Note: the PDK is modified. The flow below ran on ASAP7 with modified .lib files, in which the cells' delays, pin capacitances and power were randomly rescaled. The results are therefore not those of the original ASAP7. The other PDK files (.lef, .gds, wire RC) are unchanged.

===== config.mk =====
export PLATFORM = asap7
export DESIGN_NAME = puf_eval_controller
export DESIGN_NICKNAME = d
export VERILOG_FILES = /design/src/rtl/puf_pkg.sv /design/src/rtl/puf_sync2.sv /design/src/rtl/puf_eval_controller.sv
export SDC_FILE = /design/constraint.sdc
export NUM_CORES = 1
export LEC_CHECK = 0
export BC_NLDM_LIB_FILES = /design/modified/asap7sc7p5t_AO_RVT_FF_nldm_211120.lib /design/modified/asap7sc7p5t_INVBUF_RVT_FF_nldm_220122.lib /design/modified/asap7sc7p5t_OA_RVT_FF_nldm_211120.lib /design/modified/asap7sc7p5t_SIMPLE_RVT_FF_nldm_211120.lib /design/modified/asap7sc7p5t_SEQ_RVT_FF_nldm_220123.lib
export BUFFER_PORTS_ARGS = -buffer_cell BUFx2_ASAP7_75t_R
export CORE_ASPECT_RATIO = 0.5
export CORE_UTILIZATION = 50
export CORNER = BC
export CTS_CLUSTER_SIZE = 25
export DETAILED_ROUTE_END_ITERATION = 7
export GPL_ROUTABILITY_DRIVEN = 0
export GPL_TIMING_DRIVEN = 0
export PLACE_DENSITY_LB_ADDON = 0.25
export SLEW_MARGIN = 0
export SYNTH_ARGS = -nofsm -noshare
export SYNTH_HDL_FRONTEND = slang
export SYNTH_HIERARCHICAL = 1
export SYNTH_MINIMUM_KEEP_SIZE = 0
export SYNTH_SLANG_ARGS = --single-unit

===== constraint.sdc =====
# times in ps, capacitances in fF
create_clock -name clk -period 276 [get_ports clk]
set_input_delay 41.4 -clock clk [delete_from_list [all_inputs] [get_ports clk]]
set_output_delay 41.4 -clock clk [all_outputs]
set_load 0.5 [all_outputs]

===== src/rtl/puf_pkg.sv =====
// Shared types and default parameters for the PUF evaluation controller.
package puf_pkg;

    typedef enum logic [1:0] {
        S_IDLE  = 2'd0,
        S_RUN   = 2'd1,
        S_RELAX = 2'd2,
        S_RESP  = 2'd3
    } state_e;

    localparam int DEF_NUM_EVALS      = 5;
    localparam int DEF_TIMEOUT_CYCLES = 255;
    localparam int DEF_RELAX_CYCLES   = 4;
    localparam int PUF_W              = 8;

endpackage


===== src/rtl/puf_sync2.sv =====
// Two-flop synchronizer for asynchronous single-bit inputs.
module puf_sync2 (
    input  logic clk,
    input  logic rst_ni,
    input  logic d_i,
    output logic q_o
);

    logic meta_q;
    logic sync_q;

    always_ff @(posedge clk) begin
        if (!rst_ni) begin
            meta_q <= 1'b0;
            sync_q <= 1'b0;
        end else begin
            meta_q <= d_i;
            sync_q <= meta_q;
        end
    end

    assign q_o = sync_q;

endmodule


===== src/rtl/puf_eval_controller.sv =====
// PUF evaluation controller: repeated evaluations with timeout and relax gap.
// Define PUF_MAJORITY_VOTE_EN for NUM_EVALS-way majority voting.
module puf_eval_controller
    import puf_pkg::*;
#(
    parameter int NUM_EVALS      = DEF_NUM_EVALS,
    parameter int TIMEOUT_CYCLES = DEF_TIMEOUT_CYCLES,
    parameter int RELAX_CYCLES   = DEF_RELAX_CYCLES
) (
    input  logic             clk,
    input  logic             computer_reset,
    input  logic             req_valid,
    output logic             req_ready,
    input  logic [PUF_W-1:0] req_challenge,
    output logic             puf_enable,
    output logic [PUF_W-1:0] puf_challenge,
    input  logic [PUF_W-1:0] puf_out,
    input  logic             puf_all_done,
    output logic             resp_valid,
    input  logic             resp_ready,
    output logic [PUF_W-1:0] resp_data,
    output logic [PUF_W-1:0] resp_unstable,
    output logic             resp_timeout
);

    localparam int EW = $clog2(NUM_EVALS + 1);
`ifdef PUF_MAJORITY_VOTE_EN
    localparam logic [EW-1:0] EVALS = EW'(NUM_EVALS);
    localparam logic [EW-1:0] HALF  = EW'(NUM_EVALS / 2);
`else
    localparam logic [EW-1:0] EVALS = EW'(1);
`endif
    localparam logic [10:0] TMO = 11'(TIMEOUT_CYCLES);
    localparam logic [4:0]  RLX = 5'(RELAX_CYCLES);

    state_e             state_q, state_d;
    logic [PUF_W-1:0]   chal_q, chal_d;
    logic [9:0]         wait_q, wait_d;
    logic [3:0]         rel_q, rel_d;
    logic [EW-1:0]      evals_q, evals_d;
    logic               armed_q, armed_d;
    logic [PUF_W-1:0]   data_q, data_d;
    logic               tmo_q, tmo_d;
    logic               done_s;
    logic [10:0]        wait_inc;
    logic [4:0]         rel_inc;
    logic               sample;

    puf_sync2 u_done_sync (
        .clk    (clk),
        .rst_ni (computer_reset),
        .d_i    (puf_all_done),
        .q_o    (done_s)
    );

`ifdef PUF_MAJORITY_VOTE_EN
    logic [EW-1:0]    ones_q [PUF_W];
    logic [EW-1:0]    ones_d [PUF_W];
    logic [PUF_W-1:0] unst_q, unst_d;
    logic [PUF_W-1:0] vote_data, vote_unst;

    always_comb begin
        vote_data = '0;
        vote_unst = '0;
        for (int i = 0; i < PUF_W; i++) begin
            vote_data[i] = ones_q[i] > HALF;
            vote_unst[i] = (ones_q[i] != '0) && (ones_q[i] < EVALS);
        end
    end

    always_ff @(posedge clk) begin
        if (!computer_reset) begin
            ones_q <= '{default: '0};
            unst_q <= '0;
        end else begin
            ones_q <= ones_d;
            unst_q <= unst_d;
        end
    end

    assign resp_unstable = unst_q;
`else
    assign resp_unstable = '0;
`endif

    always_ff @(posedge clk) begin
        if (!computer_reset) begin
            state_q <= S_IDLE;
            chal_q  <= '0;
            wait_q  <= '0;
            rel_q   <= '0;
            evals_q <= '0;
            armed_q <= 1'b0;
            data_q  <= '0;
            tmo_q   <= 1'b0;
        end else begin
            state_q <= state_d;
            chal_q  <= chal_d;
            wait_q  <= wait_d;
            rel_q   <= rel_d;
            evals_q <= evals_d;
            armed_q <= armed_d;
            data_q  <= data_d;
            tmo_q   <= tmo_d;
        end
    end

    assign wait_inc = {1'b0, wait_q} + 11'd1;
    assign rel_inc  = {1'b0, rel_q} + 5'd1;
    // A done already high on RUN entry is stale; require a low first.
    assign sample   = done_s && armed_q;

    always_comb begin
        state_d = state_q;
        chal_d  = chal_q;
        wait_d  = wait_q;
        rel_d   = rel_q;
        evals_d = evals_q;
        armed_d = armed_q;
        data_d  = data_q;
        tmo_d   = tmo_q;
`ifdef PUF_MAJORITY_VOTE_EN
        ones_d  = ones_q;
        unst_d  = unst_q;
`endif
        unique case (state_q)
            S_IDLE: begin
                if (req_valid) begin
                    chal_d  = req_challenge;
                    wait_d  = '0;
                    evals_d = '0;
                    armed_d = 1'b0;
                    data_d  = '0;
                    tmo_d   = 1'b0;
`ifdef PUF_MAJORITY_VOTE_EN
                    ones_d  = '{default: '0};
                    unst_d  = '0;
`endif
                    state_d = S_RUN;
                end
            end
            S_RUN: begin
                wait_d = wait_inc[9:0];
                if (!done_s) armed_d = 1'b1;
                if (sample) begin
`ifdef PUF_MAJORITY_VOTE_EN
                    for (int i = 0; i < PUF_W; i++) begin
                        if (puf_out[i] && ones_q[i] < EVALS)
                            ones_d[i] = ones_q[i] + EW'(1);
                    end
`else
                    data_d = puf_out;
`endif
                    evals_d = evals_q + EW'(1);
                    rel_d   = '0;
                    state_d = S_RELAX;
                end else if (wait_inc >= TMO) begin
                    tmo_d   = 1'b1;
                    data_d  = '0;
`ifdef PUF_MAJORITY_VOTE_EN
                    unst_d  = '0;
`endif
                    state_d = S_RESP;
                end
            end
            S_RELAX: begin
                if (!rel_inc[4]) rel_d = rel_inc[3:0];
                if (!done_s && rel_inc >= RLX) begin
                    if (evals_q < EVALS) begin
                        wait_d  = '0;
                        armed_d = 1'b0;
                        state_d = S_RUN;
                    end else begin
`ifdef PUF_MAJORITY_VOTE_EN
                        data_d = vote_data;
                        unst_d = vote_unst;
`endif
                        state_d = S_RESP;
                    end
                end
            end
            S_RESP: begin
                if (resp_ready) state_d = S_IDLE;
            end
            default: state_d = S_IDLE;
        endcase
    end

    assign req_ready     = (state_q == S_IDLE) && computer_reset;
    assign puf_enable    = (state_q == S_RUN);
    assign puf_challenge = chal_q;
    assign resp_valid    = (state_q == S_RESP);
    assign resp_data     = data_q;
    assign resp_timeout  = tmo_q;

endmodule


===== asap7_excerpts/config.mk =====
# Some lines of asap7/config.mk
# The design's config.mk overrides what is set with ?=.
export DONT_USE_CELLS          = *x1p*_ASAP7* *xp*_ASAP7*
export DONT_USE_CELLS          += SDF* ICG*
export MIN_ROUTING_LAYER       ?= M2
export MIN_CLK_ROUTING_LAYER   ?= M4
export MAX_ROUTING_LAYER       ?= M7

===== asap7_excerpts/tech.lef =====
# Some lines of asap7/lef/asap7_tech_1x_201209.lef
LAYER M2
  TYPE ROUTING ;
  DIRECTION HORIZONTAL ;
  WIDTH 0.018 ;
  PITCH 0.045 0.036 ;
END M2
LAYER M3
  TYPE ROUTING ;
  DIRECTION VERTICAL ;
  PITCH 0.036 ;
  WIDTH 0.018 ;
END M3
LAYER M4
  TYPE ROUTING ;
  DIRECTION HORIZONTAL ;
  PITCH 0.048 ;
  WIDTH 0.024 ;
END M4
LAYER M5
  TYPE ROUTING ;
  DIRECTION VERTICAL ;
  PITCH 0.048 ;
  WIDTH 0.024 ;
END M5
LAYER M6
  TYPE ROUTING ;
  DIRECTION HORIZONTAL ;
  PITCH 0.064 ;
  WIDTH 0.032 ;
END M6
LAYER M7
  TYPE ROUTING ;
  DIRECTION VERTICAL ;
  PITCH 0.064 ;
  WIDTH 0.032 ;
  TYPE ROUTING ;
  DIRECTION VERTICAL ;
END M7
# Some lines of asap7/lef/asap7sc7p5t_28_R_1x_220121a.lef
SITE asap7sc7p5t
  CLASS CORE ;
  SIZE 0.054 BY 0.270 ;
END asap7sc7p5t

===== asap7_excerpts/setRC.tcl =====
# Some lines of asap7/setRC.tcl
# kohm/um and fF/um, for estimates until the routed wires are extracted.
set_layer_rc -layer M2 -resistance 4.62311E-02 -capacitance 1.84542E-01
set_layer_rc -layer M3 -resistance 3.63251E-02 -capacitance 1.53955E-01
set_layer_rc -layer M4 -resistance 2.03083E-02 -capacitance 1.89434E-01
set_layer_rc -layer M5 -resistance 1.93005E-02 -capacitance 1.71593E-01
set_layer_rc -layer M6 -resistance 1.18619E-02 -capacitance 1.76146E-01
set_layer_rc -layer M7 -resistance 1.25311E-02 -capacitance 1.47030E-01
set_wire_rc -signal -resistance 3.23151E-02 -capacitance 1.73323E-01
set_wire_rc -clock -resistance 5.13971E-02 -capacitance 1.44549E-01

===== asap7_excerpts/modified/cells.lib =====
/* modified .lib: these are not the original PDK's values */
/* Excerpt of the modified library that the flow read. Cells: for some kinds of gate, the type with
   the most instances after synthesis of run 1. It also covers part of the worst setup path after
   synthesis of run 1. Some of that path's arcs have their delay table, with only the index points
   near the path's slews and loads. The other tables are samples, cut to their first index points.
   Units and nominal conditions, the same in each file, are given once. Other cells, attributes and
   tables are omitted. */
/* /design/modified/asap7sc7p5t_AO_RVT_FF_nldm_211120.lib (modified) */
library (asap7sc7p5t_AO_RVT_FF_nldm_211120) {
  delay_model : table_lookup;
  capacitive_load_unit (1,ff);
  leakage_power_unit : "1pW";
  time_unit : "1ps";
  voltage_unit : "1V";
  nom_voltage : 0.77;
  lu_table_template (delay_template_7x7_x1) {
    variable_1 : input_net_transition;
    variable_2 : total_output_net_capacitance;
  }
  cell (AO32x1_ASAP7_75t_R) {
    area : 0.11664;
    leakage_power () {
      value : 50.2506;
    }
    pin (Y) {
      direction : output;
      function : "(A1 * A2 * A3) + (B1 * B2)";
      timing () {
        related_pin : "A1";
        timing_sense : positive_unate;
        timing_type : combinational;
        cell_rise (delay_template_7x7_x1) {
          index_1 ("5, 10, 20");
          index_2 ("0.72, 1.44, 2.88");
          values ( \
            "12.8361, 14.8846, 18.3741", \
            "13.8725, 15.9165, 19.4122", \
            "15.9563, 17.9968, 21.4979" \
          );
        }
      }
    }
    pin (A1) {
      direction : input;
      capacitance : 0.528136;
      rise_capacitance : 0.523481;
      fall_capacitance : 0.528136;
    }
    pin (A2) {
      direction : input;
      capacitance : 0.44625;
      rise_capacitance : 0.44625;
      fall_capacitance : 0.443069;
    }
    pin (A3) {
      direction : input;
      capacitance : 0.491576;
      rise_capacitance : 0.491576;
      fall_capacitance : 0.48814;
    }
    pin (B1) {
      direction : input;
      capacitance : 0.461614;
      rise_capacitance : 0.460901;
      fall_capacitance : 0.461614;
    }
    pin (B2) {
      direction : input;
      capacitance : 0.420935;
      rise_capacitance : 0.420935;
      fall_capacitance : 0.416057;
    }
  }
}
/* /design/modified/asap7sc7p5t_INVBUF_RVT_FF_nldm_220122.lib (modified) */
library (asap7sc7p5t_INVBUF_RVT_FF_nldm_211120) {
  lu_table_template (delay_template_7x7_x1) {
    variable_1 : input_net_transition;
    variable_2 : total_output_net_capacitance;
  }
  power_lut_template (power_template_7x7_x1) {
    variable_1 : input_transition_time;
    variable_2 : total_output_net_capacitance;
  }
  cell (BUFx2_ASAP7_75t_R) {
    area : 0.0729;
    leakage_power () {
      value : 75.6714;
    }
    pin (Y) {
      direction : output;
      function : "A";
      timing () {
        related_pin : "A";
        timing_sense : positive_unate;
        timing_type : combinational;
        cell_rise (delay_template_7x7_x1) {
          index_1 ("5, 10, 20");
          index_2 ("1.44, 2.88");
          values ( \
            "10.6514, 12.571", \
            "11.9312, 13.846", \
            "14.1994, 16.1022" \
          );
        }
      }
    }
    pin (A) {
      direction : input;
      capacitance : 0.611665;
      rise_capacitance : 0.611665;
      fall_capacitance : 0.611308;
    }
  }
  cell (INVx1_ASAP7_75t_R) {
    area : 0.04374;
    leakage_power () {
      value : 31.6377;
    }
    pin (Y) {
      direction : output;
      function : "!A";
      timing () {
        related_pin : "A";
        timing_sense : negative_unate;
        timing_type : combinational;
        cell_rise (delay_template_7x7_x1) {
          index_1 ("5, 10");
          index_2 ("0.72, 1.44");
          values ( \
            "3.14032, 4.33438", \
            "4.03397, 5.35117" \
          );
        }
      }
      internal_power () {
        related_pin : "A";
        rise_power (power_template_7x7_x1) {
          index_1 ("5, 10, 20");
          index_2 ("0.72, 1.44");
          values ( \
            "0.117086, 0.120587", \
            "0.112733, 0.114841", \
            "0.114254, 0.115077" \
          );
        }
      }
    }
    pin (A) {
      direction : input;
      capacitance : 0.74525;
      rise_capacitance : 0.745209;
      fall_capacitance : 0.74525;
    }
  }
}
/* /design/modified/asap7sc7p5t_OA_RVT_FF_nldm_211120.lib (modified) */
library (asap7sc7p5t_OA_RVT_FF_nldm_211120) {
  lu_table_template (delay_template_7x7_x1) {
    variable_1 : input_net_transition;
    variable_2 : total_output_net_capacitance;
  }
  power_lut_template (power_template_7x7_x1) {
    variable_1 : input_transition_time;
    variable_2 : total_output_net_capacitance;
  }
  cell (OA211x2_ASAP7_75t_R) {
    area : 0.11664;
    leakage_power () {
      value : 107.673;
    }
    pin (Y) {
      direction : output;
      function : "(A1 * B * C) + (A2 * B * C)";
      timing () {
        related_pin : "A1";
        timing_sense : positive_unate;
        timing_type : combinational;
        cell_rise (delay_template_7x7_x1) {
          index_1 ("5, 10");
          index_2 ("1.44, 2.88");
          values ( \
            "12.5834, 14.4583", \
            "13.5062, 15.3189" \
          );
        }
      }
      internal_power () {
        related_pin : "C";
        when : "(!A1 * A2 * B)";
        rise_power (power_template_7x7_x1) {
          index_1 ("5, 10");
          index_2 ("1.44, 2.88, 5.76");
          values ( \
            "0.241871, 0.248194, 0.257926", \
            "0.239628, 0.245737, 0.255553" \
          );
        }
      }
    }
    pin (A1) {
      direction : input;
      capacitance : 0.579048;
      rise_capacitance : 0.574204;
      fall_capacitance : 0.579048;
    }
    pin (A2) {
      direction : input;
      capacitance : 0.610348;
      rise_capacitance : 0.609972;
      fall_capacitance : 0.610348;
    }
    pin (B) {
      direction : input;
      capacitance : 0.467608;
      rise_capacitance : 0.467608;
      fall_capacitance : 0.460411;
    }
    pin (C) {
      direction : input;
      capacitance : 0.478569;
      rise_capacitance : 0.478569;
      fall_capacitance : 0.469882;
    }
  }
}
/* /design/modified/asap7sc7p5t_SIMPLE_RVT_FF_nldm_211120.lib (modified) */
library (asap7sc7p5t_SIMPLE_RVT_FF_nldm_250407) {
  lu_table_template (delay_template_7x7) {
    variable_1 : input_net_transition;
    variable_2 : total_output_net_capacitance;
  }
  cell (AND3x1_ASAP7_75t_R) {
    area : 0.08748;
    cell_leakage_power : 39.979;
    leakage_power () {
      value : 39.979;
    }
    pin (Y) {
      direction : output;
      function : "(A * B * C)";
      timing () {
        related_pin : "C";
        timing_sense : positive_unate;
        timing_type : combinational;
        cell_rise (delay_template_7x7) {
          index_1 ("5, 10");
          index_2 ("0.72, 1.44");
          values ( \
            "14.3929, 16.5811", \
            "14.9554, 17.1396" \
          );
        }
      }
    }
    pin (A) {
      direction : input;
      capacitance : 0.659855;
      rise_capacitance : 0.658946;
      fall_capacitance : 0.659855;
    }
    pin (B) {
      direction : input;
      capacitance : 0.618571;
      rise_capacitance : 0.618571;
      fall_capacitance : 0.607289;
    }
    pin (C) {
      direction : input;
      capacitance : 0.651871;
      rise_capacitance : 0.651871;
      fall_capacitance : 0.639813;
    }
  }
  cell (NAND2x1_ASAP7_75t_R) {
    area : 0.08748;
    cell_leakage_power : 69.3717;
    leakage_power () {
      value : 69.3717;
    }
    pin (Y) {
      direction : output;
      function : "(!A) + (!B)";
      timing () {
        related_pin : "B";
        timing_sense : negative_unate;
        timing_type : combinational;
        cell_rise (delay_template_7x7) {
          index_1 ("10, 20, 40");
          index_2 ("0.72, 1.44");
          values ( \
            "6.16506, 7.83395", \
            "7.9365, 10.1436", \
            "10.5305, 13.4221" \
          );
        }
      }
    }
    pin (A) {
      direction : input;
      capacitance : 1.20846;
      rise_capacitance : 1.20846;
      fall_capacitance : 1.17075;
    }
    pin (B) {
      direction : input;
      capacitance : 1.21022;
      rise_capacitance : 1.20841;
      fall_capacitance : 1.21022;
    }
  }
  cell (NOR2x1_ASAP7_75t_R) {
    area : 0.08748;
    cell_leakage_power : 35.3221;
    leakage_power () {
      value : 35.3221;
    }
    pin (Y) {
      direction : output;
      function : "(!A * !B)";
      timing () {
        related_pin : "A";
        timing_sense : negative_unate;
        timing_type : combinational;
        cell_rise (delay_template_7x7) {
          index_1 ("5, 10, 20");
          index_2 ("0.72, 1.44, 2.88");
          values ( \
            "3.43221, 4.3878, 6.2568", \
            "4.04871, 5.0348, 6.91315", \
            "4.84297, 6.01865, 8.1058" \
          );
        }
      }
    }
    pin (A) {
      direction : input;
      capacitance : 1.19838;
      rise_capacitance : 1.15803;
      fall_capacitance : 1.19838;
    }
    pin (B) {
      direction : input;
      capacitance : 1.21461;
      rise_capacitance : 1.21461;
      fall_capacitance : 1.21245;
    }
  }
  cell (OR3x1_ASAP7_75t_R) {
    area : 0.08748;
    cell_leakage_power : 84.4558;
    leakage_power () {
      value : 84.4558;
    }
    pin (Y) {
      direction : output;
      function : "(A) + (B) + (C)";
    }
    pin (A) {
      direction : input;
      capacitance : 0.692917;
      rise_capacitance : 0.692917;
      fall_capacitance : 0.691615;
    }
    pin (B) {
      direction : input;
      capacitance : 0.649978;
      rise_capacitance : 0.637548;
      fall_capacitance : 0.649978;
    }
    pin (C) {
      direction : input;
      capacitance : 0.685044;
      rise_capacitance : 0.671153;
      fall_capacitance : 0.685044;
    }
  }
  cell (OR4x1_ASAP7_75t_R) {
    area : 0.10206;
    pin (Y) {
      direction : output;
      function : "(A) + (B) + (C) + (D)";
      timing () {
        related_pin : "A";
        timing_sense : positive_unate;
        timing_type : combinational;
        cell_fall (delay_template_7x7) {
          index_1 ("20, 40, 80");
          index_2 ("2.88, 5.76, 11.52");
          values ( \
            "29.3811, 36.435, 49.0036", \
            "33.887, 41.0205, 53.6089", \
            "40.3716, 47.6051, 60.4669" \
          );
        }
      }
    }
    pin (A) {
      direction : input;
      capacitance : 0.696346;
      rise_capacitance : 0.696346;
      fall_capacitance : 0.694703;
    }
    pin (B) {
      direction : input;
      capacitance : 0.650464;
      rise_capacitance : 0.638273;
      fall_capacitance : 0.650464;
    }
    pin (C) {
      direction : input;
      capacitance : 0.649074;
      rise_capacitance : 0.635646;
      fall_capacitance : 0.649074;
    }
    pin (D) {
      direction : input;
      capacitance : 0.66827;
      rise_capacitance : 0.65367;
      fall_capacitance : 0.66827;
    }
  }
  cell (TIELOx1_ASAP7_75t_R) {
    area : 0.04374;
    cell_leakage_power : 1.22086;
    leakage_power () {
      value : 1.22086;
    }
    pin (L) {
      direction : output;
      function : "0";
    }
  }
  cell (XNOR2x2_ASAP7_75t_R) {
    area : 0.16038;
    cell_leakage_power : 92.619;
    leakage_power () {
      value : 92.619;
    }
    pin (Y) {
      direction : output;
      function : "(A * B) + (!A * !B)";
      timing () {
        related_pin : "A";
        timing_sense : non_unate;
        timing_type : combinational;
        cell_rise (delay_template_7x7) {
          index_1 ("5, 10");
          index_2 ("1.44, 2.88");
          values ( \
            "19.2838, 21.3925", \
            "20.3584, 22.4721" \
          );
        }
      }
    }
    pin (A) {
      direction : input;
      capacitance : 1.29869;
      rise_capacitance : 1.291;
      fall_capacitance : 1.29869;
    }
    pin (B) {
      direction : input;
      capacitance : 1.21721;
      rise_capacitance : 1.21721;
      fall_capacitance : 1.10186;
    }
  }
}
/* /design/modified/asap7sc7p5t_SEQ_RVT_FF_nldm_220123.lib (modified) */
library (asap7sc7p5t_SEQ_RVT_FF_nldm_220123) {
  lu_table_template (delay_template_7x7) {
    variable_1 : input_net_transition;
    variable_2 : total_output_net_capacitance;
  }
  power_lut_template (passive_power_template_7x1) {
    variable_1 : input_transition_time;
  }
  cell (DFFHQNx1_ASAP7_75t_R) {
    area : 0.2916;
    leakage_power () {
      value : 134.121;
    }
    pin (QN) {
      direction : output;
      function : "IQN";
      timing () {
        related_pin : "CLK";
        timing_sense : non_unate;
        timing_type : rising_edge;
        cell_fall (delay_template_7x7) {
          index_1 ("5, 10, 20");
          index_2 ("2.88, 5.76");
          values ( \
            "25.355, 30.7596", \
            "26.2879, 31.6919", \
            "27.941, 33.3467" \
          );
        }
      }
    }
    pin (CLK) {
      direction : input;
      capacitance : 0.715154;
      rise_capacitance : 0.708905;
      fall_capacitance : 0.715154;
      internal_power () {
        when : "(!D * !QN)";
        fall_power (passive_power_template_7x1) {
          index_1 ("5, 10, 20");
          values ( \
            "0.759136, 0.753008, 0.747554" \
          );
        }
      }
    }
    pin (D) {
      direction : input;
      capacitance : 0.851249;
      rise_capacitance : 0.851249;
      fall_capacitance : 0.848381;
    }
    ff (IQN,IQNN) {
      clocked_on : "CLK";
      next_state : "!D";
    }
  }
}

# results with the modified .lib
==> Yosys cells after proc, flatten, opt, wreduce, memory -nomap -nowiden <==
Cells that the tools add are included.
{ "classes": {"n_mul": 0, "addsub": 3, "bitwise": 0, "shift": 0, "n_reduce_logical": 16, "div": 0, "order_cmp": 3, "eq_ne": 13, "muxes": 29} }
{ "op_table": {"columns": ["cell", "count"], "rows": [
  ["$mux 10", 3],
  ["$pmux 10 s3", 1],
  ["$mux 8", 3],
  ["$pmux 8 s2", 1],
  ["$mux 2", 6],
  ["$ne 2x2->1 const B", 6],
  ["$reduce_and 4->1", 3],
  ["$add 10x1->11 const B", 1],
  ["$ge 11x8->1 const B", 1],
  ["$reduce_and 3->1", 3],
  ["$mux 4", 2],
  ["$pmux 2 s4", 1],
  ["$pmux 4 s2", 1],
  ["$mux 1", 6],
  ["$mux 3", 2],
  ["$ne 2x1->1 const B", 3],
  ["$pmux 3 s2", 1],
  ["$add 4x1->5 const B", 1],
  ["$ge 5x3->1 const B", 1],
  ["$reduce_and 5->1", 1],
  ["$eq 2x2->1 const B", 2],
  ["$reduce_bool 2->1", 2],
  ["$add 3x1->3 const B", 1],
  ["$logic_and 1x1->1", 3],
  ["9 further kinds", 9]
]} }
{ "word_totals": {"output_inout_bits": 28, "register_bits": 39, "latchBits": 0, "ram_bits": 0, "memories": 0, "romBits": 0} }

==> Depth between registers and ports, before layout <==
Gate-level depths: netlist of run 1.
{ "logic_depth": {"ltp_word": 5, "depth_mapped": 7, "depth_no_buf": 6} }

==> Hierarchy <==
The synthesis of run 1 kept the hierarchy.
{ "modules_own_cells": {"columns": ["mod", "instances", "area_each_um2", "cells_per_inst", "seq_area_each_um2"], "rows": [
  ["puf_eval_controller", 1, 25.719, 203, 10.789],
  ["puf_sync2", 1, 0.977, 6, 0.583]
]} }

==> Worst setup path after synthesis of run 1 <==
No wires, ideal clock.
{ "synth_timing": {"path_kind": "reg-to-reg", "from": "reg wait_q[0]", "to": "reg wait_q[7]", "t_arrival_ps": 129.5, "stages_incl_launch_ff": 6, "period_less_slack_ps": 138.8, "path_buffers": 0, "required_ps": 266.7, "setup_ps": 9.3, "path_slack_ps": 137.2, "path_cell_list": "DFFHQNx1 -> OR4x1 -> OR3x1 -> OR3x1 -> NAND2x1 -> AND3x1"} }
{ "synth_between": {"elab_chain_len": 2} }
{ "synth_rtl": {"columns": ["element", "line", "rtl"], "rows": [
  ["start, declared", "puf_eval_controller.sv:38", "logic [9:0] wait_q, wait_d;"],
  ["start signal, assigned", "puf_eval_controller.sv:99", "wait_q <= wait_d;"],
  ["$add 10x1->11", "puf_eval_controller.sv:108", "assign wait_inc = {1'b0, wait_q} + 11'd1;"],
  ["$pmux 10 s3", "puf_eval_controller.sv:126", "unique case (state_q)"]
]} }
No other way between the ends.
A chain may end at the register's enable or synchronous reset.

==> Final worst setup path of run 1 <==
{ "layout_timing": {"from": "reg state_q[1]", "to": "out puf_enable"} }
{ "layout_between": {"elab_chain_len": 1} }
{ "layout_rtl": {"columns": ["element", "line", "rtl"], "rows": [
  ["start, declared", "puf_eval_controller.sv:36", "state_e state_q, state_d;"],
  ["start signal, assigned", "puf_eval_controller.sv:97", "state_q <= state_d;"],
  ["$eq 2x1->1", "puf_eval_controller.sv:190", "assign puf_enable = (state_q == S_RUN);"],
  ["end, declared", "puf_eval_controller.sv:15", "output logic puf_enable,"]
]} }
No other way between the ends.

==> Use of the excerpt's cells after synthesis of run 1 <==
{ "synth_cells_by_type": {"columns": ["lib_cell", "count", "area_um2"], "rows": [
  ["DFFHQNx1", 39, 11.372],
  ["INVx1", 29, 1.268],
  ["OA211x2", 19, 2.216],
  ["AND3x1", 12, 1.050],
  ["OR3x1", 12, 1.050],
  ["BUFx2", 11, 0.802],
  ["AO32x1", 9, 1.050],
  ["NAND2x1", 7, 0.612],
  ["NOR2x1", 7, 0.612],
  ["OR4x1", 4, 0.408],
  ["XNOR2x2", 1, 0.160],
  ["TIELOx1", 1, 0.044],
  ["types not in the excerpt (19)", 58, 6.051],
  ["all cells", 209, 26.696]
]} }

==> Slew, load and delay along the worst setup path after synthesis of run 1 <==
No wires, ideal clock.
{ "synth_path_start": {"path_kind": "reg-to-reg", "launch_clock_arrival_ps": 0.0} }
{ "synth_path_arcs": {"columns": ["lib_cell", "pins", "edges", "in_slew_ps", "fanout", "load_cap_fF", "arc_delay_ps"], "rows": [
  ["DFFHQNx1", "CLK->QN", "rise->fall", 0.0, 6, 5.06, 28.5],
  ["OR4x1", "A->Y", "fall->fall", 21.3, 6, 4.41, 33.4],
  ["OR3x1", "C->Y", "fall->fall", 24.9, 3, 2.53, 25.6],
  ["OR3x1", "C->Y", "fall->fall", 15.5, 1, 1.21, 20.8],
  ["NAND2x1", "B->Y", "fall->rise", 10.2, 1, 0.65, 6.0],
  ["AND3x1", "C->Y", "rise->rise", 8.6, 1, 0.85, 15.2]
]} }
{ "synth_path_end": {"t_arrival_ps": 129.5, "required_ps": 266.7, "path_slack_ps": 137.2} }

# results with the modified .lib
==> metrics.txt, run 1 <==
Cell variety after synth 31; final period utilization a little over three fifths; DP Worst Slack ~110 ps; register area share after synthesis 42.6%; Total Power approximately 0.65 mW; Post-CTS Resized 0; cts bufs inserted 5; grt total ovfl 0; Initial DRT Pass Iterations 3; max-slew violations 0; largest net degree at the start of global routing 13; commonest non-fill, non-tap cells in the layout BUFx2, DFFHQNx1, INVx1, OA211x2; WHS 16.4 ps; fmax approximately 5700 MHz; Skew-Pair Late Insertion Delay roughly 36 ps; power share of the clock group between 10% and 20%; postcts setup bufs 0; final setup TNS 0 ps; GR Util All Layers around 7%; Initial Util between 50% and 60%; combinational power share between 30% and 40%; peak fanout along the critical path 10; Seq pwr share roughly 44%; core region area ~50 um^2; DRT iter0 DRCs between 40 and 50; Cell Area, Synth about 27 um^2; DRC 0; Routed Antenna Nets 0; number of global-route vias before repair 1972; worst vdd ir just over 8 mV; Worst Path Arrival ~130 ps; commonest non-fill, non-tap cell in the layout BUFx2; wire per inst between 1.5 and 2 um; synthesized area per cell about 0.13 um^2; port buffer count 40; P&R area growth vs syn 18.2%; final core utilization between 60 and 70%; cells on worst reg2reg path 5; share of cells above drive strength 1 between 40% and 50%; Static Leak between 15 and 20 nW; Crit Path Class reg2out; Rel. slew slack between 80% and 90%; hold wc startpoint puf_out[0]; Post-CTS Hold Buffers 0; ANT cells 0; worst path cell trace BUFx3 > NAND2x1 > INVx2 > BUFx2; root buffer cell BUFx2; final hold violations 0; CP startpoint state_q[1]; switching share of power approximately two fifths; minimum clock period ~170 ps; Die ar. between 80 and 90 um^2; Yosys reg bits 39; Worst Path Required 235 ps; Reg2Reg Setup Slack ~130 ps; Worst-path clk slew slightly below 30 ps; Worst Path Buf+Inv 3; worst slew pin tran around 49 ps; Die Span Y a little over 7 um; RSZ-0062 raised after global routing false; Final Net Count approximately 280; Seq. cell area approximately 11 um^2; WL final between 400 and 500 um; die width approximately 12 um; I/O pin total 49; Pwr Density between 20000 and 25000 nW/um^2; CTS tree built; CP max stage delay roughly 27 ps; final worst setup slack between 100 and 150 ps; Vias per Instance approximately 6.7; Crit-path slowest cell NAND2x1; dpl hpwl about 370 um; Worst path depth 4; first-pass GRT wire length roughly 800 um; Bufs on Longest Clock Path 2; Psw ~0.26 mW; r2r startpoint wait_q[0]; Critical Path Start Type flip-flop; clock skew ~3.7 ps; setup violators final 0; CTS H-tree lvls 2; via count 2016; Mapped Cells roughly 210; Worst setup EP type output pin; Cell Rows 18; crit path capture puf_enable; cell internal pwr around 0.4 mW; CTS Sinks 39; Max Cap Viol 0; status completed; reg2reg end wait_q[7]; multi-input combinational cell area 12.5 um^2; Fillers about 280; synth warn 33; HP Class in2reg; CP top delay family buffers and inverters
## registers in the layout, summed over array words and instances (netlist names), 2 cells and up
register	flops
state_q	2
puf_challenge	8
rel_q	4
resp_data	8
evals_q	3
wait_q	10
## cell type report
class / count / share of cell area (%)
Clock buffer: 5 / 1.16
Tap cell: 36 / 3.33
Multi-Input combinational cell: 121 / 39.5
Clock inverter: 3 / 0.693
Buffer: 16 / 4.21
Timing Repair Buffer: 40 / 9.24
Tie cell: 8 / 1.11
Inverter: 32 / 4.76
Sequential cell: 39 / 36.0
## Yosys cell counts, drive strengths merged
master,instances,area [um^2]
AND4,3,0.306
TIELO,1,0.0437
AO21,6,0.539
NAND2,7,0.612
OA31,1,0.219
OR2,11,0.962
OAI21,8,0.933
DFFHQN,39,11.4
OA21,8,0.816
AND2,6,0.642
OR3,14,1.31
NOR2,7,0.612
AND3,13,1.15
AOI21,2,0.233
XNOR2,1,0.160
NAND3,1,0.160
OR4,5,0.525
BUF,16,1.33
INV,32,1.50
AO32,9,1.05
OA211,19,2.22
## logic make-up (layout without fill, tap and decap cells)
| family | after synthesis | after routing | synth area share (%) |
|---|---|---|---|
| buf+inv | 48 | 96 | 10.6 |
| flops | 39 | 39 | 42.6 |
| compound gates | 53 | 53 | 22.5 |
| simple gates | 67 | 67 | 23.5 |
| xor+xnor | 1 | 1 | 0.601 |
| other cells | 1 | 8 | 0.164 |
## power by group through the flow
stage / registers [mW] / clock network, mW / logic, mW
after floorplan: 0.294 / 0 / 0.206
after global placement: 0.295 / 0 / 0.248
after detailed placement: 0.295 / 0 / 0.249
after CTS: 0.286 / 0.119 / 0.250
after global routing: 0.288 / 0.126 / 0.262
final: 0.286 / 0.116 / 0.249
## stage by stage
stage	instances	area, um^2
finish	300	31.6
global route	300	31.6
CTS	300	31.6
detailed placement	292	31.0
global placement	292	31.0
floorplan	216	27.0
## worst min-delay path by stage
stage / endpoint / slack [ps] / depth (start not counted)
6_report: resp_data[0] / 16 / 2
5_1_grt: resp_data[5] / 15 / 2
4_1_cts: resp_data[6] / 16 / 2
3_5_place_dp: u_done_sync/q_o / 28 / 2
3_3_place_gp: u_done_sync/q_o / 28 / 2
2_1_floorplan: u_done_sync/q_o / 28 / 2
## metal layers
| layer | up-vias | global-route usage [%] | wire, um |
|---|---|---|---|
| M1 | 812 | - | - |
| M2 | 1060 | 15.8 | 195 |
| M3 | 119 | 13.5 | 218 |
| M4 | 25 | 3.52 | 58 |
| M5 | 0 | 2.48 | 20 |
| M6 | 0 | 0 | 0 |
| M7 | - | 0 | 0 |
Power figures use the tool's default switching activity.
==> run 2, diff against run 1 <==
- ABC_AREA: unset -> 1
- clock period: 276 -> 170 ps (I/O delays scaled with it)
# results with the modified .lib
==> metrics.txt, run 2 <==
CP top delay family buffers and inverters (unchanged); grt total ovfl 0 (unchanged); Vias per Instance 5.97 (was 6.72); Fillers 349 (was 278); Yosys reg bits 39 (unchanged); RSZ-0062 raised after global routing false (unchanged); Rel. slew slack 86.4% (was 84.6%); Static Leak 21.0 nW (was 18.1 nW); Final Net Count 363 (was 284); final period utilization ~86%; Worst Path Arrival 121 ps (was 133 ps); GR Util All Layers 6.87% (was 7.19%); top cells by area, synth DFFHQNx1, NOR2x1, NOR3x1, OA21x2, INVx1 (was DFFHQNx1, OA211x2, INVx1, AND3x1, AO32x1); Cell variety after synth 29 (was 31); Post-CTS Resized 0 (unchanged); clock skew 3.11 ps (was 3.68 ps); Routed Antenna Nets 0 (unchanged); synth warn 33 (unchanged); Bufs on Longest Clock Path 2 (unchanged); Cell Area, Synth 34.7 um^2 (was 26.7 um^2); Commonest cells post-synth NOR2x1, INVx1, DFFHQNx1 (was DFFHQNx1, INVx1, OA211x2); port buffer count 40 (unchanged); postcts setup bufs 0 (unchanged); Placed Instance Area 39.2 um^2 (was 31.0 um^2); Pwr Density 36900 nW/um^2 (was 20600 nW/um^2); max-slew violations 0 (unchanged); CTS H-tree lvls 2 (unchanged); Skew-Pair Late Insertion Delay 37 ps (was 36 ps); M3 Routed Length 266 um (was 218 um); Die ar. 109 um^2 (was 88.4 um^2); WL final 571 um (was 493 um); multi-input combinational cell area 18.4 um^2 (was 12.5 um^2); P&R area growth vs syn 17.2% (was 18.2%); Initial DRT Pass Iterations 3 (unchanged); core region area 66.4 um^2 (was 49.9 um^2); placed cell count 366 (was 292); Initial Util 52.3% (was 53.5%); Worst-path clk slew 20 ps (was 29 ps); fmax around 7000 MHz; root buffer cell BUFx4 (was BUFx2); commonest non-fill, non-tap cells in the layout BUFx2, NOR2x1, INVx1, DFFHQNx1, OA21x2 (was BUFx2, DFFHQNx1, INVx1, OA211x2); die width 13.8 um (was 12.3 um); largest net degree at the start of global routing 13 (unchanged); number of flip-flops in the largest register 10 (unchanged); ANT cells 0 (unchanged); CTS tree built (unchanged); Worst Path Required 145 ps (was 235 ps); minimum clock period between 100 and 150 ps; cts bufs inserted 5 (unchanged); Max Cap Viol 0 (unchanged); peak fanout along the critical path 10 (unchanged); Post-synth ARST share 0% (unchanged); I/O pin total 49 (unchanged); M4 Routed Length 44 um (was 58 um); share of cells above drive strength 1 43.7% (was 44.7%); Design Area, Final 40.7 um^2 (was 31.6 um^2); Post-Layout Cell Count 385 (was 300); HP Class in2reg (unchanged); Crit-path slowest cell DFFHQNx1 (was NAND2x1); Die Span Y 7.89 um (was 7.17 um); register area share after synthesis 32.7% (was 42.6%); worst vdd ir 9.65 mV (was 8.24 mV); final setup TNS 0 ps (unchanged); wire per inst 1.48 um (was 1.64 um); ys flop type DFFHQNx1 (unchanged); setup violators final 0 (unchanged); DRC 0 (unchanged); CTS Sinks 39 (unchanged); Seq. cell area 11.4 um^2 (unchanged); Worst Path Buf+Inv 4 (was 3); via count 2297 (was 2016); status completed (unchanged); Largest Register wait_q (unchanged); worst slew pin tran 43.5 ps (was 49.3 ps); post-synth top area share 32.7% (was 42.6%); dpl hpwl 441 um (was 368 um); commonest non-fill, non-tap cell in the layout BUFx2 (unchanged); Worst setup EP type output pin (unchanged); Cell Rows 21 (was 18); number of global-route vias before repair 2320 (was 1972); synthesized area per cell 0.125 um^2 (was 0.128 um^2); first-pass GRT wire length 969 um (was 823 um); Crit Path Class reg2out (unchanged); most frequent cell after synthesis NOR2x1 (was DFFHQNx1); CP max stage delay 24 ps (was 27 ps); Critical Path Start Type flip-flop (unchanged); worst path cell trace BUFx6f > INVx2 > NOR2x2 > BUFx3 > BUFx2 (was BUFx3 > NAND2x1 > INVx2 > BUFx2); WL M2 236 um (was 195 um); final hold violations 0 (unchanged); Mapped Cells 277 (was 209); Synth area leader DFFHQNx1 (unchanged); DRT iter0 DRCs 32 (was 45)
-- run 2: cell count changes after synthesis, moves of 5 or more --
cell / change
NOR3x1: +25
OA211x2: -17
NOR2x1: +40
NOR2x2: +10
NAND2x1: -6
OR2x2: -11
OA22x2: +7
AND3x1: +5
INVx2: +6
INVx1: +13
AO32x1: -9
OA21x2: +21
OR3x1: -12
-- run 2: cell families (layout without fill, tap and decap cells) --
logic type	Yosys count	after routing	synth area share, %
AO/OA/AOI/OAI	52	52	16.3
flip-flops	39	39	32.7
other	1	8	0.126
buffers and inverters	77	136	14.1
XOR/XNOR	3	3	1.38
AND/OR/NAND/NOR	105	105	35.3
-- run 2: timing repair --
item	in CTS	in global routing
hold buffers	7	4
endpoints found under the setup margin	0	0
endpoints found under the hold margin	6	4
-- run 2: tightest hold or removal path, delay by kind of cell --
family                 cells  cell delay [ps]
AND/OR/NAND/NOR            1                3
buffers and inverters      3               23
-- run 2: metrics by stage --
stage / hold WS (ps) / setup WS (ps) / utilization, % / total power, mW
6_report: 6.21 / 23.2 / 61.3 / 1.50
3_3_place_gp: 18.9 / 40.4 / 59.0 / 1.30
4_1_cts: 0.0219 / 23.2 / 60.9 / 1.51
5_1_grt: 6.40 / 18.5 / 61.3 / 1.56
2_1_floorplan: 18.6 / 55.3 / - / 1.20
3_5_place_dp: 19.0 / 39.5 / 59.0 / 1.31
-- run 2: path summary, 6_finish.rpt --
kind	from	to	slack (ps)	cells after the start
setup reg to reg	wait_q[0]	state_q[1]	49	11
hold reg to reg	u_done_sync/meta_q	u_done_sync/q_o	18	1
hold / removal	computer_reset	u_done_sync/q_o	6	4
setup / recovery	state_q[1]	puf_enable	23	5
-- run 2: area by class of cell --
class / instances / share of cell area [%]
buffer: 20 / 5.05
clock buffer: 5 / 1.25
clock inverter: 3 / 0.537
inverter: 57 / 7.02
multi-input combinational: 160 / 45.2
sequential: 39 / 27.9
tap: 42 / 3.01
tie: 8 / 0.859
timing repair buffer: 51 / 9.13
-- run 2: metal layers --
metal / share of wire (%) / vias to the layer above / track usage, %
M1: - / 978 / -
M2: 41 / 1190 / 14.1
M3: 47 / 103 / 14.4
M4: 7.7 / 26 / 2.79
M5: 4.0 / 0 / 2.23
M6: 0 / 0 / 0
M7: 0 / - / 0
-- run 2: where the power goes --
| group | internal (mW) | switching [mW] |
|---|---|---|
| Sequential | 0.487 | 0.0400 |
| Combinational | 0.285 | 0.479 |
| Clock | 0.0574 | 0.157 |
| Total | 0.829 | 0.675 |
==> run 3, diff against run 2 <==
- BUFFER_PORTS_ARGS: -buffer_cell BUFx2_ASAP7_75t_R -> unset
- CTS_BUF_LIST: unset -> BUFx16f_ASAP7_75t_R
- CTS_CLUSTER_SIZE: 25 -> unset
- DONT_BUFFER_PORTS: unset -> 1
# results with the modified .lib
==> metrics.txt, run 3 (synthesized netlist as in run 2, its figures left out) <==
multi-input combinational cell area 18.4 um^2 (unchanged); Initial DRT Pass Iterations 4 (was 3); number of flip-flops in the largest register 10 (unchanged); WL final 545 um (was 571 um); hold wc startpoint req_challenge[6] (was computer_reset); commonest non-fill, non-tap cell in the layout NOR2x1 (was BUFx2); Worst setup EP type flip-flop (was output pin); cts bufs inserted 5 (unchanged); worst vdd ir 11.9 mV (was 9.65 mV); Crit Path Class reg2reg (was reg2out); minimum clock period 122 ps (was 147 ps); final core utilization 58.2% (was 61.3%); Final Net Count 320 (was 363); ANT cells 0 (unchanged); Worst Path Required 190 ps (was 145 ps); final worst setup slack 47.6 ps (was 23.2 ps); Placed Instance Area 36.3 um^2 (was 39.2 um^2); M3 Routed Length 235 um (was 266 um); share of cells above drive strength 1 35.7% (was 43.7%); RSZ-0062 raised after global routing false (unchanged); core region area 66.4 um^2 (unchanged); GR Util All Layers 6.48% (was 6.87%); P&R area growth vs syn 11.3% (was 17.2%); postcts setup bufs 0 (unchanged); via count 2107 (was 2297); DP Worst Slack 47.9 ps (was 39.5 ps); CTS H-tree lvls 2 (unchanged); CTS Sinks 39 (unchanged); port buffer count 0 (was 40); Design Area, Final 38.7 um^2 (was 40.7 um^2); die width 13.8 um (unchanged); DRT iter0 DRCs 42 (was 32); Critical Path Start Type flip-flop (unchanged); commonest non-fill, non-tap cells in the layout NOR2x1, INVx1, DFFHQNx1, OA21x2, NOR3x1 (was BUFx2, NOR2x1, INVx1, DFFHQNx1, OA21x2); Seq. cell area 11.4 um^2 (unchanged); WL M2 234 um (was 236 um); Post-CTS Resized 0 (unchanged); first-pass GRT wire length 888 um (was 969 um); HP Class in2reg (unchanged); fmax 8170 MHz (was 6810 MHz); final hold violations 0 (unchanged); grt total ovfl 0 (unchanged); peak fanout along the critical path 10 (unchanged); GR peak layer M2 (was M3); Vias per Instance 6.16 (was 5.97); status completed (unchanged); Pwr Density 42000 nW/um^2 (was 36900 nW/um^2); final setup TNS 0 ps (unchanged); Cell Rows 21 (unchanged); GR Util M3 12.3% (was 14.4%); Static Leak 20.3 nW (was 21.0 nW); worst slew pin tran 43.3 ps (was 43.5 ps); Fillers 308 (was 349); Worst-path clk slew 8 ps (was 20 ps); Rel. slew slack 86.5% (was 86.4%); Initial Util 52.3% (unchanged); M4 Routed Length 48 um (was 44 um); Skew-Pair Late Insertion Delay 29 ps (was 37 ps); wire per inst 1.59 um (was 1.48 um); setup violators final 0 (unchanged); Max Cap Viol 0 (unchanged); dpl hpwl 422 um (was 441 um); I/O pin total 49 (unchanged); largest net degree at the start of global routing 13 (unchanged); Total Power 1.63 mW (was 1.50 mW); Die ar. 109 um^2 (unchanged); CTS tree built (unchanged); Worst Path Arrival 142 ps (was 121 ps); M2 Use GR 13.6% (was 14.1%); Die Span Y 7.89 um (unchanged); clock skew 3.93 ps (was 3.11 ps); max-slew violations 0 (unchanged); Routed Antenna Nets 0 (unchanged); Bufs on Longest Clock Path 2 (unchanged); root buffer cell BUFx16f (was BUFx4); final period utilization 72.0% (was 86.3%); number of global-route vias before repair 2045 (was 2320); r2r startpoint wait_q[0] (unchanged); global routing usage on M4 3.66% (was 2.79%); CP startpoint wait_q[0] (was state_q[1]); DRC 0 (unchanged); Largest Register wait_q (unchanged)
[run 3: what timing repair did]
item,4_1_cts,5_1_grt
hold endpoints to repair,2,6
hold buffers,2,6
endpoints found under the setup margin,0,0
[run 3: layer usage]
metal	part of all wire (%)	vias up
M1	-	892
M7	0	-
M5	4.8	0
M6	0	0
M2	43	1100
M3	43	88
M4	8.8	27
[run 3: per-stage QoR]
step | instances | hold WS, ps
after floorplan | 284 | 18.6
after global placement | 326 | 18.9
after detailed placement | 326 | 19.2
after CTS | 336 | 0.0545
after global routing | 342 | 0.143
final | 342 | 0.859
[run 3: report_power, final]
group	switching, mW	internal, mW
Clock	0.184	0.197
Combinational	0.463	0.249
Sequential	0.0396	0.493
[run 3: cell type report]
cell class,instances,area share [%]
flip-flops and latches,39,29.4
tie cells,8,0.905
multi-input cells,160,47.6
well taps,42,3.17
clock buffers,5,4.15
inverters,57,7.39
repair buffers,8,1.51
clock inverters,3,0.565
plain buffers,20,5.31
[run 3: critical path: stages, from the launching register on]
cell and delay [ps]:
DFFHQNx1 36, NOR2x2 8, INVx3 6, NOR2x2 5, INVx2 3, NOR2x1 4
OAI21x1 8, NOR2x2 7, NOR3x2 7, BUFx12f 14, NOR3x1 6, NOR3x1 5
[run 3: worst paths after layout]
kind	endpoint	slack, ps	cells after the start
min reg2reg	u_done_sync/q_o	19	1
max reg2reg	resp_data[6]	48	11
max	resp_data[6]	48	11
min	puf_challenge[6]	0.9	1
